File: config.mk
export PLATFORM = asap7
export DESIGN_NAME = wmt_gen_flat
export DESIGN_NICKNAME = d
export VERILOG_FILES = /design/src/rtl/wmt_gen_if.sv /design/src/rtl/wmt_gen.sv /design/src/flat_wrapper.sv
export SDC_FILE = /design/constraint.sdc
export NUM_CORES = 1
export LEC_CHECK = 0
export BUFFER_PORTS_ARGS = -buffer_cell BUFx2_ASAP7_75t_R
export CAP_MARGIN = 5
export CORE_MARGIN = 0.5
export CORE_UTILIZATION = 43
export CORNER = TC
export CTS_CLUSTER_DIAMETER = 5
export DETAILED_ROUTE_END_ITERATION = 16
export GPL_TIMING_DRIVEN = 1
export SLEW_MARGIN = 20
export SYNTH_ARGS = -nofsm -noshare
export SYNTH_HDL_FRONTEND = slang
export SYNTH_SLANG_ARGS = --single-unit
File: constraint.sdc
# times in ps, capacitances in fF
create_clock -name clk_1us -period 1320 [get_ports clk_1us]
set_clock_uncertainty 5 [all_clocks]
set_input_delay 198 -clock clk_1us [delete_from_list [all_inputs] [get_ports clk_1us]]
set_output_delay 198 -clock clk_1us [all_outputs]
set_load 10 [all_outputs]
File: src/rtl/wmt_gen_if.sv
// wmt_gen_if -- control, configuration and status bundle of the water meter
// flow-pulse generator. The master side is the self-test controller that
// programs and starts the generator; the slave side is wmt_gen itself.
interface wmt_gen_if;
   logic        gen_en;
   logic        cfg_ld;
   logic [15:0] pdn1us_set;
   logic [15:0] pdnh1us_set;
   logic [7:0]  ncyc_set;
   logic        wmt_sig_o;
   logic        gen_busy;
   logic        cyc_done;
   logic [7:0]  cyc_cnt;
   logic        cfg_err;

   modport master (
      output gen_en, cfg_ld, pdn1us_set, pdnh1us_set, ncyc_set,
      input  wmt_sig_o, gen_busy, cyc_done, cyc_cnt, cfg_err
   );

   modport slave (
      input  gen_en, cfg_ld, pdn1us_set, pdnh1us_set, ncyc_set,
      output wmt_sig_o, gen_busy, cyc_done, cyc_cnt, cfg_err
   );
endinterface

File: src/rtl/wmt_gen.sv
// wmt_gen -- water meter flow-pulse generator. Produces a square wave whose
// period and high time are counted in 1 us ticks, looped back into the meter
// detector during self-test. Optional macro WMT_GEN_BURST_EN adds counted
// bursts (ncyc_set periods, then stop); without it the train is continuous.
module wmt_gen #(
   parameter logic [15:0] WMT_PDN_MAX = 16'd25000,
   parameter logic [15:0] WMT_PDN_MIN = 16'd2
) (
   input logic       clk_1us,
   input logic       rst_i,
   wmt_gen_if.slave  wif
);

   typedef enum logic [1:0] {IDLE, HIGH, LOW, STOP} state_t;

   state_t      state_q, state_d;
   logic        gen_en_q;
   logic [15:0] p_q, h_q;
   logic [15:0] p_eff, h_eff;
   logic [15:0] ha_q, ha_d;
   logic [15:0] la_q, la_d;
   logic [15:0] ph_q, ph_d;
   logic [7:0]  cnt_q, cnt_d;
   logic        err_q, err_d;
   logic        sig_q, sig_d;
   logic        cfg_legal;
   logic        load_c;
   logic        done_c;
   logic        start_ok;
   logic        burst_last;

   // A cfg_ld coinciding with a reload point wins: the reload sees the new values
   assign p_eff = wif.cfg_ld ? wif.pdn1us_set  : p_q;
   assign h_eff = wif.cfg_ld ? wif.pdnh1us_set : h_q;

   assign cfg_legal = (p_eff >= WMT_PDN_MIN) && (p_eff <= WMT_PDN_MAX) &&
                      (h_eff != 16'd0) && (h_eff < p_eff);

   // Shadow period/high-time registers, written only by the load strobe
   always_ff @(posedge clk_1us) begin
      if (rst_i) begin
         p_q <= 16'd1000;
         h_q <= 16'd500;
      end else if (wif.cfg_ld) begin
         p_q <= wif.pdn1us_set;
         h_q <= wif.pdnh1us_set;
      end
   end

`ifdef WMT_GEN_BURST_EN
   logic [7:0] n_q, n_eff, na_q, na_d;
   logic       hold_q, hold_d;

   assign n_eff      = wif.cfg_ld ? wif.ncyc_set : n_q;
   assign start_ok   = ~hold_q;
   assign burst_last = (na_q != 8'd0) && (({1'b0, cnt_q} + 9'd1) == {1'b0, na_q});

   // Burst length reloads with the other active registers; hold blocks restart until gen_en drops
   always_comb begin
      na_d   = load_c ? n_eff : na_q;
      hold_d = (done_c & burst_last) | (hold_q & gen_en_q);
   end

   // Burst shadow, active burst length and post-burst restart lock
   always_ff @(posedge clk_1us) begin
      if (rst_i) begin
         n_q    <= 8'd0;
         na_q   <= 8'd0;
         hold_q <= 1'b0;
      end else begin
         if (wif.cfg_ld) n_q <= wif.ncyc_set;
         na_q   <= na_d;
         hold_q <= hold_d;
      end
   end
`else
   logic unused_ncyc;

   assign unused_ncyc = ^wif.ncyc_set;
   assign start_ok    = 1'b1;
   assign burst_last  = 1'b0;
`endif

   // Next-state, phase counting, period completion and error flag
   always_comb begin
      state_d = state_q;
      ph_d    = ph_q;
      cnt_d   = cnt_q;
      err_d   = err_q;
      load_c  = 1'b0;
      done_c  = 1'b0;
      case (state_q)
         IDLE: begin
            ph_d = 16'd0;
            if (!gen_en_q) begin
               err_d = 1'b0;
            end else if (!cfg_legal) begin
               err_d = 1'b1;
            end else begin
               err_d = 1'b0;
               if (start_ok) begin
                  state_d = HIGH;
                  ph_d    = 16'd1;
                  cnt_d   = 8'd0;
                  load_c  = 1'b1;
               end
            end
         end
         HIGH: begin
            if (ph_q == ha_q) begin
               state_d = LOW;
               ph_d    = 16'd1;
            end else begin
               ph_d = ph_q + 16'd1;
            end
         end
         LOW: begin
            if (ph_q == la_q) begin
               done_c = 1'b1;
               if (cnt_q != 8'hFF) cnt_d = cnt_q + 8'd1;
               if (!gen_en_q || burst_last) begin
                  state_d = STOP;
                  ph_d    = 16'd0;
               end else if (!cfg_legal) begin
                  state_d = STOP;
                  ph_d    = 16'd0;
                  err_d   = 1'b1;
               end else begin
                  state_d = HIGH;
                  ph_d    = 16'd1;
                  load_c  = 1'b1;
               end
            end else begin
               ph_d = ph_q + 16'd1;
            end
         end
         STOP: begin
            state_d = IDLE;
            ph_d    = 16'd0;
         end
         default: state_d = IDLE;
      endcase
      ha_d  = load_c ? h_eff : ha_q;
      la_d  = load_c ? (p_eff - h_eff) : la_q;
      sig_d = (state_d == HIGH);
   end

   // State, active registers and outputs; gen_en is registered first, giving the one-cycle start latency
   always_ff @(posedge clk_1us) begin
      if (rst_i) begin
         state_q  <= IDLE;
         gen_en_q <= 1'b0;
         ha_q     <= 16'd0;
         la_q     <= 16'd0;
         ph_q     <= 16'd0;
         cnt_q    <= 8'd0;
         err_q    <= 1'b0;
         sig_q    <= 1'b0;
      end else begin
         state_q  <= state_d;
         gen_en_q <= wif.gen_en;
         ha_q     <= ha_d;
         la_q     <= la_d;
         ph_q     <= ph_d;
         cnt_q    <= cnt_d;
         err_q    <= err_d;
         sig_q    <= sig_d;
      end
   end

   assign wif.wmt_sig_o = sig_q;
   assign wif.gen_busy  = (state_q != IDLE);
   assign wif.cyc_done  = done_c;
   assign wif.cyc_cnt   = cnt_q;
   assign wif.cfg_err   = err_q;

endmodule

File: src/flat_wrapper.sv
// flat-port wrapper written by rule: the top's interface ports become plain ports
module wmt_gen_flat 
#(
   parameter logic [15:0] WMT_PDN_MAX = 16'd25000,
   parameter logic [15:0] WMT_PDN_MIN = 16'd2
)
  (clk_1us, rst_i, wif_gen_en, wif_cfg_ld, wif_pdn1us_set, wif_pdnh1us_set, wif_ncyc_set, wif_wmt_sig_o, wif_gen_busy, wif_cyc_done, wif_cyc_cnt, wif_cfg_err);
  wmt_gen_if wif_i ();
  input logic clk_1us;
  input logic rst_i;
  input wire logic [$bits(wif_i.gen_en)-1:0] wif_gen_en;
  input wire logic [$bits(wif_i.cfg_ld)-1:0] wif_cfg_ld;
  input wire logic [$bits(wif_i.pdn1us_set)-1:0] wif_pdn1us_set;
  input wire logic [$bits(wif_i.pdnh1us_set)-1:0] wif_pdnh1us_set;
  input wire logic [$bits(wif_i.ncyc_set)-1:0] wif_ncyc_set;
  output wire logic [$bits(wif_i.wmt_sig_o)-1:0] wif_wmt_sig_o;
  output wire logic [$bits(wif_i.gen_busy)-1:0] wif_gen_busy;
  output wire logic [$bits(wif_i.cyc_done)-1:0] wif_cyc_done;
  output wire logic [$bits(wif_i.cyc_cnt)-1:0] wif_cyc_cnt;
  output wire logic [$bits(wif_i.cfg_err)-1:0] wif_cfg_err;
  assign wif_i.gen_en = wif_gen_en;
  assign wif_i.cfg_ld = wif_cfg_ld;
  assign wif_i.pdn1us_set = wif_pdn1us_set;
  assign wif_i.pdnh1us_set = wif_pdnh1us_set;
  assign wif_i.ncyc_set = wif_ncyc_set;
  assign wif_wmt_sig_o = wif_i.wmt_sig_o;
  assign wif_gen_busy = wif_i.gen_busy;
  assign wif_cyc_done = wif_i.cyc_done;
  assign wif_cyc_cnt = wif_i.cyc_cnt;
  assign wif_cfg_err = wif_i.cfg_err;
  wmt_gen #(.WMT_PDN_MAX(WMT_PDN_MAX), .WMT_PDN_MIN(WMT_PDN_MIN)) u_core (.clk_1us(clk_1us), .rst_i(rst_i), .wif(wif_i));
endmodule
==> run metrics, run 1 <==
Worst-Margin Slew 220.6 ps; Resize count post-CTS 0; first-pass GRT wire length 2.525 mm; Final period util 56.95%; post-synth top area cell DFFHQNx1; critical path peak fanout 59; die width 15.02 µm; grt total ovfl 0; Worst setup SP type input port; WL/cell 2.042 µm; stages on the worst setup path 12; CP startpoint wif_cfg_ld; Clock Tree Buf Depth 2; syn avg cell area 0.1306 µm²; status finished clean; CTS tree done; Yosys cell types 37; Crit path buffers/inverters 3; CP endpoint kind flop; Core ar. 191.8 µm²; Final Max Tran Viols 0; # diodes 0; pin count of the biggest net entering global routing 61; detailed placement HPWL 1.217 mm; Req. time, crit path 1367 ps; most common cell after layout, fill and taps aside DFFHQNx1; Fin Setup TNS 0 ps; RSZ-0062 raised after global routing no; Hold Startpoint u_core.ha_q[15]$_SDFFE_PP0P_; Hold Path Stages 2; I/O pin cnt 56; Synth Net Count 693; CTS Root Cell BUFx4; min Tclk post-route 751.7 ps; most area-consuming cells after synthesis DFFHQNx1 (32%), XNOR2x2 (12%), NAND2x1 (8.9%), OA211x2 (5.4%), AND2x2 (4.7%); row count 51; Via density 7.160; Crit path arrival time 799 ps; Final Hold Viols 0; clock sink total 93; DR pass1 iterations 3; vias post-DR 5592; LEAKAGE 77.85 nW; RR Startpoint u_core.h_q[0]$_SDFF_PP0_; Util after Layout 46.62%; worst slack at placement 512.9 ps; Routed WL 1.595 mm; Num CTS Buffers 9; family with the most delay on the worst path compound AO/OA/AOI/OAI gates; pwr/cell area 2342 nW/µm²; CP cell instances BUFx3 -> BUFx3 -> NOR2x1 -> AO211x2 -> OA211x2 -> OA211x2 -> OAI21x1 -> AO21x1 -> AO221x1 -> OR2x2 -> BUFx3 -> OA211x2; sequential area share after synthesis 32.09%; Synth top area share 32.09%; DIE AREA 225.6 µm²; Final Wtd Congestion 0.5139; starting density of the core 44.06%; Max IR drop VDD 599.1 µV; mapped cell area 84.52 µm²; Remaining DRCs 0; yosys warns 1; fraction of layout cells with a size suffix above 1 43.45%; slowest CP cell BUFx3; classification of the worst setup path in -> reg; initial DRC count 139; fmax 1330 MHz; Final WS setup 568.3 ps; area grow syn2layout 5.814%; Hold Worst Slack 60.42 ps; H-tree depth 3; R2R depth 13; Setup Fix Bufs, Post-CTS 0; Setup Viol. Count Final 0; Synth Instances 647; design area 89.43 µm²; Die Y-Extent 15.02 µm; CTS Hold Bufs 0; overall routing resource usage 8.732%; vias in the first global route 5164; slowest stage delay, CP 90 ps; synthesized flop and latch total 93; max_slew headroom 31.07%; Max Cap Violations 0; clock latency on the worst-skew pair 67 ps; DP Area 87.51 µm²; I/O Buffers 47; CTS clk-pin slew, worst paths 29 ps; number of routed nets with antenna violations 0; HP Class reg -> reg; Final #Nets 720; most frequent cells in the layout DFFHQNx1 (93), NAND2x1 (86), XNOR2x2 (63), BUFx2 (49), AND2x2 (45)
## synth_stat cells
master / count
AO211x2: 2
BUFx12f: 4
BUFx2: 16
OA211x2: 39
OR5x1: 1
AO21x1: 28
AND5x1: 9
OA221x2: 1
DFFHQNx1: 93
XOR2x2: 7
XNOR2x2: 63
AO32x1: 1
MAJx2: 12
NAND2x1: 86
OR2x2: 20
OR3x1: 13
AOI211x1: 1
OAI21x1: 15
INVx2: 1
BUFx6f: 4
OAI22x1: 1
AND2x2: 45
OA31x2: 1
AND4x1: 15
NOR3x1: 3
BUFx4f: 1
INVx1: 41
OR4x1: 8
AOI21x1: 5
AND3x1: 25
NOR2x1: 33
OA21x2: 38
AO221x1: 2
NAND3x1: 2
FAx1: 2
AO22x1: 1
BUFx3: 8
## cells by family after synthesis
logic type,after synthesis,synth area share (%)
simple gates,260,28.08
compound gates,135,17.73
flops,93,32.09
buf+inv,75,6.469
xor+xnor,70,13.28
fa+ha+maj,14,2.346
## final cells by class
type / instances / area, µm²
repair buffers: 49 / 3.616
well taps: 102 / 2.974
clock buffers: 15 / 1.808
fillers: 983 / 102.4
multi-input cells: 479 / 51.93
clock inverters: 1 / 0.1166
inverters: 42 / 1.866
flip-flops and latches: 93 / 27.12
## flip-flops by register name, indices dropped and copies added (netlist names), 2 cells and up
name	count
u_core.ha_q	16
u_core.state_q	2
u_core.la_q	16
u_core.h_q	16
u_core.ph_q	16
u_core.p_q	16
u_core.wif.cyc_cnt	8
## worst min-delay path: stages, from the launching register on
cell      delay [ps]
DFFHQNx1          58
INVx1             10
AND3x1            15
## per-stage QoR
stage | power (W) | cells
floorplan | 0.0001523 | 647
global placement | 0.0001587 | 765
detailed placement | 0.0001591 | 765
CTS | 0.0002105 | 781
global route | 0.0002159 | 781
finish | 0.0002095 | 781
## power breakdown
part	switching, W	leakage, nW	total (W)	internal [W]
clock network	0.0000288	2.42	0.0000541	0.0000253
registers	0.00000411	20.6	0.0000933	0.0000891
logic	0.0000306	54.8	0.0000621	0.0000314
total	0.0000635	77.8	0.000209	0.000146
## per-layer routing
metal / track usage [%] / wire (µm)
M4: 1.585 / 60
M3: 17.48 / 783
M7: 0 / 0
M6: 0 / 0
M5: 2.333 / 40
M2: 21.14 / 711
## worst paths after layout
| kind | end | slack (ps) |
|---|---|---|
| worst max-delay path | u_core.la_q[5]$_SDFFE_PP0P_ | 568 |
| worst min-delay path | u_core.ha_q[15]$_SDFFE_PP0P_ | 60 |
| worst max register to register | u_core.la_q[5]$_SDFFE_PP0P_ | 795 |
| worst min register to register | u_core.ha_q[15]$_SDFFE_PP0P_ | 60 |
Note: power is estimated with default switching activity, not from simulation.
==> run 2, diff against run 1 <==
==> constraint.sdc (replaced) <==
# times in ps, capacitances in fF
create_clock -name clk_1us -period 680 [get_ports clk_1us]
set_clock_uncertainty 5 [all_clocks]
set_input_delay 102 -clock clk_1us [delete_from_list [all_inputs] [get_ports clk_1us]]
set_output_delay 102 -clock clk_1us [all_outputs]
set_load 10 [all_outputs]
==> run metrics, run 2 (synthesis results as in run 1) <==
status finished clean; CP startpoint wif_cfg_ld; DR pass1 iterations 3 (unchanged); die width 15.02 µm (unchanged); Clock Tree Buf Depth 2 (unchanged); Hold Startpoint wif_gen_en; first-pass GRT wire length 2.575 mm (+2.0%); fraction of layout cells with a size suffix above 1 43.78% (+0.33 points); LEAKAGE 78.80 nW (+1.2%); Core ar. 191.8 µm² (unchanged); initial DRC count 127 (-8.6%); Worst Hold Path EP u_core.gen_en_q$_SDFF_PP0_; Worst-Margin Slew 143.1 ps (-77.47 ps); flop-to-flop setup slack 157 ps (-638 ps); Placed Cells 769 (+0.52%); R2R depth 16 (+3); critical path peak fanout 44 (-25%); min Tclk post-route 541.3 ps; R2R Path End u_core.la_q[13]$_SDFFE_PP0P_; number of routed nets with antenna violations 0 (unchanged); Max IR drop VDD 1762 µV (+190%); Final #Nets 724 (+0.56%); RSZ-0062 raised after global routing no; HP Class in -> reg; I/O Buffers 47 (unchanged); starting density of the core 44.06% (unchanged); Via density 7.068 (-1.3%); Num CTS Buffers 9 (unchanged); Remaining DRCs 0 (unchanged); row count 51 (unchanged); clock sink total 93 (unchanged); CTS Root Cell BUFx4; Final Hold Viols 0 (unchanged); grt total ovfl 0 (unchanged); Max Cap Violations 0 (unchanged); Final Wtd Congestion 0.5207 (+1.3%); pwr/cell area 4522 nW/µm² (+93%); Req. time, crit path 735 ps (-632 ps); CP endpoint kind flop; WL/cell 2.060 µm (+0.86%); fmax 1847 MHz; # diodes 0 (unchanged); pin count of the biggest net entering global routing 45 (-26%); CTS tree done; area grow syn2layout 6.659%; CTS Hold Bufs 0 (unchanged); CTS clk-pin slew, worst paths 29 ps (about the same); RR Startpoint u_core.h_q[0]$_SDFF_PP0_; Setup Viol. Count Final 0 (unchanged); Final Max Tran Viols 0 (unchanged); Hold Path Stages 2 (unchanged); Crit path arrival time 597 ps (-202 ps); Routed WL 1.617 mm (+1.4%); Non-Filler Instances 785 (+0.51%); Resize count post-CTS 0 (unchanged); vias post-DR 5548 (-0.79%); Setup Fix Bufs, Post-CTS 0 (unchanged); clock latency on the worst-skew pair 68 ps (about the same); overall routing resource usage 8.930% (+0.20 points); I/O pin cnt 56 (unchanged); H-tree depth 3 (unchanged); Final period util 79.61%; classification of the worst setup path in -> reg; Worst setup SP type input port; vias in the first global route 5191 (+0.52%); DIE AREA 225.6 µm² (unchanged); Fin Setup TNS 0 ps (unchanged); most frequent cells in the layout DFFHQNx1 (93), NAND2x1 (86), XNOR2x2 (63), BUFx2 (48), AND2x2 (45); detailed placement HPWL 1.250 mm (+2.7%); most common cell after layout, fill and taps aside DFFHQNx1; max_slew headroom 55.28% (+24 points); Die Y-Extent 15.02 µm (unchanged)
==> run 2: where the power goes <==
group          internal (W)  switching [W]
Sequential         0.000173     0.00000803
Clock             0.0000467      0.0000587
Combinational     0.0000612      0.0000599
Total              0.000281       0.000127
==> run 2: layout make-up <==
type | count | area, µm²
flip-flops and latches | 93 | 27.12
clock buffers | 13 | 1.618
repair buffers | 53 | 4.141
well taps | 102 | 2.974
inverters | 42 | 1.866
clock inverters | 3 | 0.4957
multi-input cells | 479 | 51.93
fillers | 994 | 101.7
==> run 2: per-stage QoR <==
stage	cell area (µm²)	util, %	hold slack, ps	power (W)	setup WS (ps)
2_1_floorplan	84.52	-	58.22	0.0002955	48.24
3_3_place_gp	88.03	45.89	59.70	0.0003087	82.96
3_5_place_dp	88.03	45.89	59.64	0.0003094	77.79
4_1_cts	90.15	46.99	43.12	0.0004093	148.0
5_1_grt	90.15	46.99	41.38	0.0004189	131.9
6_report	90.15	46.99	46.14	0.0004077	138.7
==> run 2: worst max path at each step <==
stage	endpoint	slack [ps]
after floorplan	u_core.la_q[13]$_SDFFE_PP0P_	48
after global placement	u_core.la_q[13]$_SDFFE_PP0P_	83
after detailed placement	u_core.la_q[13]$_SDFFE_PP0P_	78
after CTS	u_core.ha_q[6]$_SDFFE_PP0P_	148
after global routing	u_core.ha_q[7]$_SDFFE_PP0P_	132
final	u_core.ha_q[8]$_SDFFE_PP0P_	139
==> run 2: worst max-delay path, stage by stage <==
cell and delay, ps:
BUFx3 33, BUFx6f 40, OR2x2 42, AO221x1 36, OA211x2 44, OA211x2 42
OAI21x1 21, AO21x1 22, AO221x1 48, OR2x2 51, BUFx6f 40, NAND2x1 13
OA211x2 36
==> run 2: layer usage <==
| metal | wire, µm | part of all wire, % | global-route usage [%] | up-vias |
|---|---|---|---|---|
| M1 | - | - | - | 2246 |
| M2 | 694 | 43 | 21.24 | 3063 |
| M3 | 818 | 51 | 18.38 | 200 |
| M4 | 68 | 4.2 | 1.498 | 39 |
| M5 | 35 | 2.2 | 2.207 | 0 |
| M6 | 0 | 0 | 0 | 0 |
| M7 | 0 | 0 | 0 | - |
==> run 3, diff against run 2 <==
==> constraint.sdc (replaced) <==
# times in ps, capacitances in fF
create_clock -name clk_1us -period 566 [get_ports clk_1us]
set_clock_uncertainty 5 [all_clocks]
set_input_delay 84.9 -clock clk_1us [delete_from_list [all_inputs] [get_ports clk_1us]]
set_output_delay 84.9 -clock clk_1us [all_outputs]
set_load 10 [all_outputs]
==> run metrics, run 3 (synthesis results as in run 1) <==
family with the most delay on the worst path compound AO/OA/AOI/OAI gates; DIE AREA 225.6 µm² (unchanged); slowest CP cell DFFHQNx1; GR M3 Demand/Resource 17.83% (-0.55 points); R2R Path End u_core.la_q[13]$_SDFFE_PP0P_; worst slack at placement 3.616 ps (-74.17 ps); M4 usage 1.551% (+0.052 points); GRT M2 Usage 21.71% (+0.47 points); LEAKAGE 81.17 nW (+3.0%); DR pass1 iterations 4 (+1); Hold Path Stages 2 (unchanged); GRT busiest layer M2; fmax 1921 MHz; Core ar. 191.8 µm² (unchanged); Setup Viol. Count Final 0 (unchanged); CTS clk-pin slew, worst paths 28 ps (about the same); CTS tree done; HP Class in -> reg; CTS Root Cell BUFx4; detailed placement HPWL 1.261 mm (+0.92%); pin count of the biggest net entering global routing 38 (-16%); Final Hold Viols 0 (unchanged); critical path peak fanout 3 (-93%); Final WS setup 45.35 ps (-93.32 ps); internal power 0.0003569 W (+27%); Routed WL 1.606 mm (-0.68%); # diodes 0 (unchanged); fraction of layout cells with a size suffix above 1 44.97% (+1.2 points); Die Y-Extent 15.02 µm (unchanged); Final Max Tran Viols 0 (unchanged); DP Area 89.43 µm² (+1.6%); Clock Tree Buf Depth 2 (unchanged); RR Startpoint u_core.h_q[0]$_SDFF_PP0_; Hold Startpoint wif_gen_en; starting density of the core 44.06% (unchanged); fillcell total 1005 (+1.1%); vias post-DR 5569 (+0.38%); overall routing resource usage 8.943% (+0.013 points); multi-input logic area 51.99 µm² (+0.11%); flop-to-flop setup slack 45 ps (-112 ps); status finished clean; first-pass GRT wire length 2.588 mm (+0.50%); Resize count post-CTS 0 (unchanged); Via density 6.979 (-1.3%); initial DRC count 139 (+9.4%); Worst setup SP type flop; Req. time, crit path 624 ps (-111 ps); number of routed nets with antenna violations 0 (unchanged); Final #Nets 738 (+1.9%); Logic pwr share 29.4% (-0.3 points); classification of the worst setup path reg -> reg; CTS Hold Bufs 0 (unchanged); Num CTS Buffers 9 (unchanged); I/O Buffers 47 (unchanged); Net Sw Power 0.0001491 W (+18%); register area 27.12 µm² (unchanged); most common cell after layout, fill and taps aside DFFHQNx1; R2R depth 16 (unchanged); Worst Hold Path EP u_core.gen_en_q$_SDFF_PP0_; CP endpoint kind flop; Final Wtd Congestion 0.5290 (+1.6%); Sequential Power Share 43.0% (-1.4 points); I/O pin cnt 56 (unchanged); Worst-Margin Slew 124.9 ps (-18.22 ps); clock latency on the worst-skew pair 66 ps (about the same); grt total ovfl 0 (unchanged); Hold Worst Slack 29.60 ps (-16.54 ps); row count 51 (unchanged); vias in the first global route 5291 (+1.9%); Crit path arrival time 579 ps (-18 ps); pwr/cell area 5524 nW/µm² (+22%); max_slew headroom 60.98% (+5.7 points); CP cell instances NOR2x2 -> AO21x1 -> AND2x2 -> FAx1 -> INVx1 -> FAx1 -> INVx1 -> AND3x1 -> OR4x1 -> AO21x1 -> OA211x2 -> OA21x2 -> OA221x2 -> OA31x2 -> OA211x2 -> OR3x1; WL/cell 2.013 µm (-2.3%); Remaining DRCs 0 (unchanged); Max IR drop VDD 1888 µV (+7.2%); Final period util 91.99%; Setup Fix Bufs, Post-CTS 0 (unchanged); RSZ-0062 raised after global routing no; design area 91.61 µm² (+1.6%); Crit path buffers/inverters 2 (-1); Switching Fraction 29.46% (-1.6 points); Max Cap Violations 0 (unchanged); slowest stage delay, CP 71 ps (+20 ps); most frequent cells in the layout DFFHQNx1 (93), NAND2x1 (86), XNOR2x2 (63), BUFx2 (47), AND2x2 (45); Clk network pwr share 27.6% (+1.8 points); H-tree depth 3 (unchanged); area grow syn2layout 8.384%; clock sink total 93 (unchanged); min Tclk post-route 520.7 ps; die width 15.02 µm (unchanged); Pwr Total 0.0005060 W (+24%)
==> run 3: cell count changes in the layout (fill, tap and decap cells not counted), sizes merged <==
cell,before,now
CKINVDC,1,0
INV,44,43
BUF,66,81
==> run 3: stage by stage <==
step	TNS, ps	cells	utilization (%)
floorplan	-59.47	647	-
global placement	0	783	46.62
detailed placement	0	783	46.62
CTS	0	798	47.75
global route	0	798	47.75
finish	0	798	47.75
==> run 3: layer usage <==
layer / part of all wire, % / routed length (µm)
M2: 43 / 693
M3: 49 / 788
M7: 0 / 0
M5: 2.2 / 35
M4: 5.5 / 88
M6: 0 / 0
==> run 3: layout make-up <==
class | count | area share [%]
Multi-Input combinational cell | 479 | 56.76
Sequential cell | 93 | 29.60
Timing Repair Buffer | 67 | 5.984
Tap cell | 102 | 3.247
Clock buffer | 14 | 2.292
Inverter | 42 | 2.037
Clock inverter | 1 | 0.07958
==> run 3: how the worst max path moves through the flow <==
stage / start / end / slack, ps / depth (start not counted)
after floorplan: wif_cfg_ld / u_core.la_q[11]$_SDFFE_PP0P_ / -30 / 21
after detailed placement: wif_cfg_ld / u_core.la_q[13]$_SDFFE_PP0P_ / 4 / 17
after global routing: u_core.h_q[0]$_SDFF_PP0_ / u_core.la_q[13]$_SDFFE_PP0P_ / 30 / 16
after global placement: wif_cfg_ld / u_core.la_q[13]$_SDFFE_PP0P_ / 5 / 17
final: u_core.h_q[0]$_SDFF_PP0_ / u_core.la_q[13]$_SDFFE_PP0P_ / 45 / 16
after CTS: u_core.h_q[0]$_SDFF_PP0_ / u_core.la_q[13]$_SDFFE_PP0P_ / 45 / 16
==> run 3: power by group through the flow <==
stage	combinational (W)	sequential [W]	clock (W)
after floorplan	0.000133	0.000224	0
after detailed placement	0.000149	0.000226	0
after CTS	0.000149	0.000218	0.000141
final	0.000149	0.000218	0.000140
after global routing	0.000156	0.000218	0.000148
after global placement	0.000148	0.000226	0
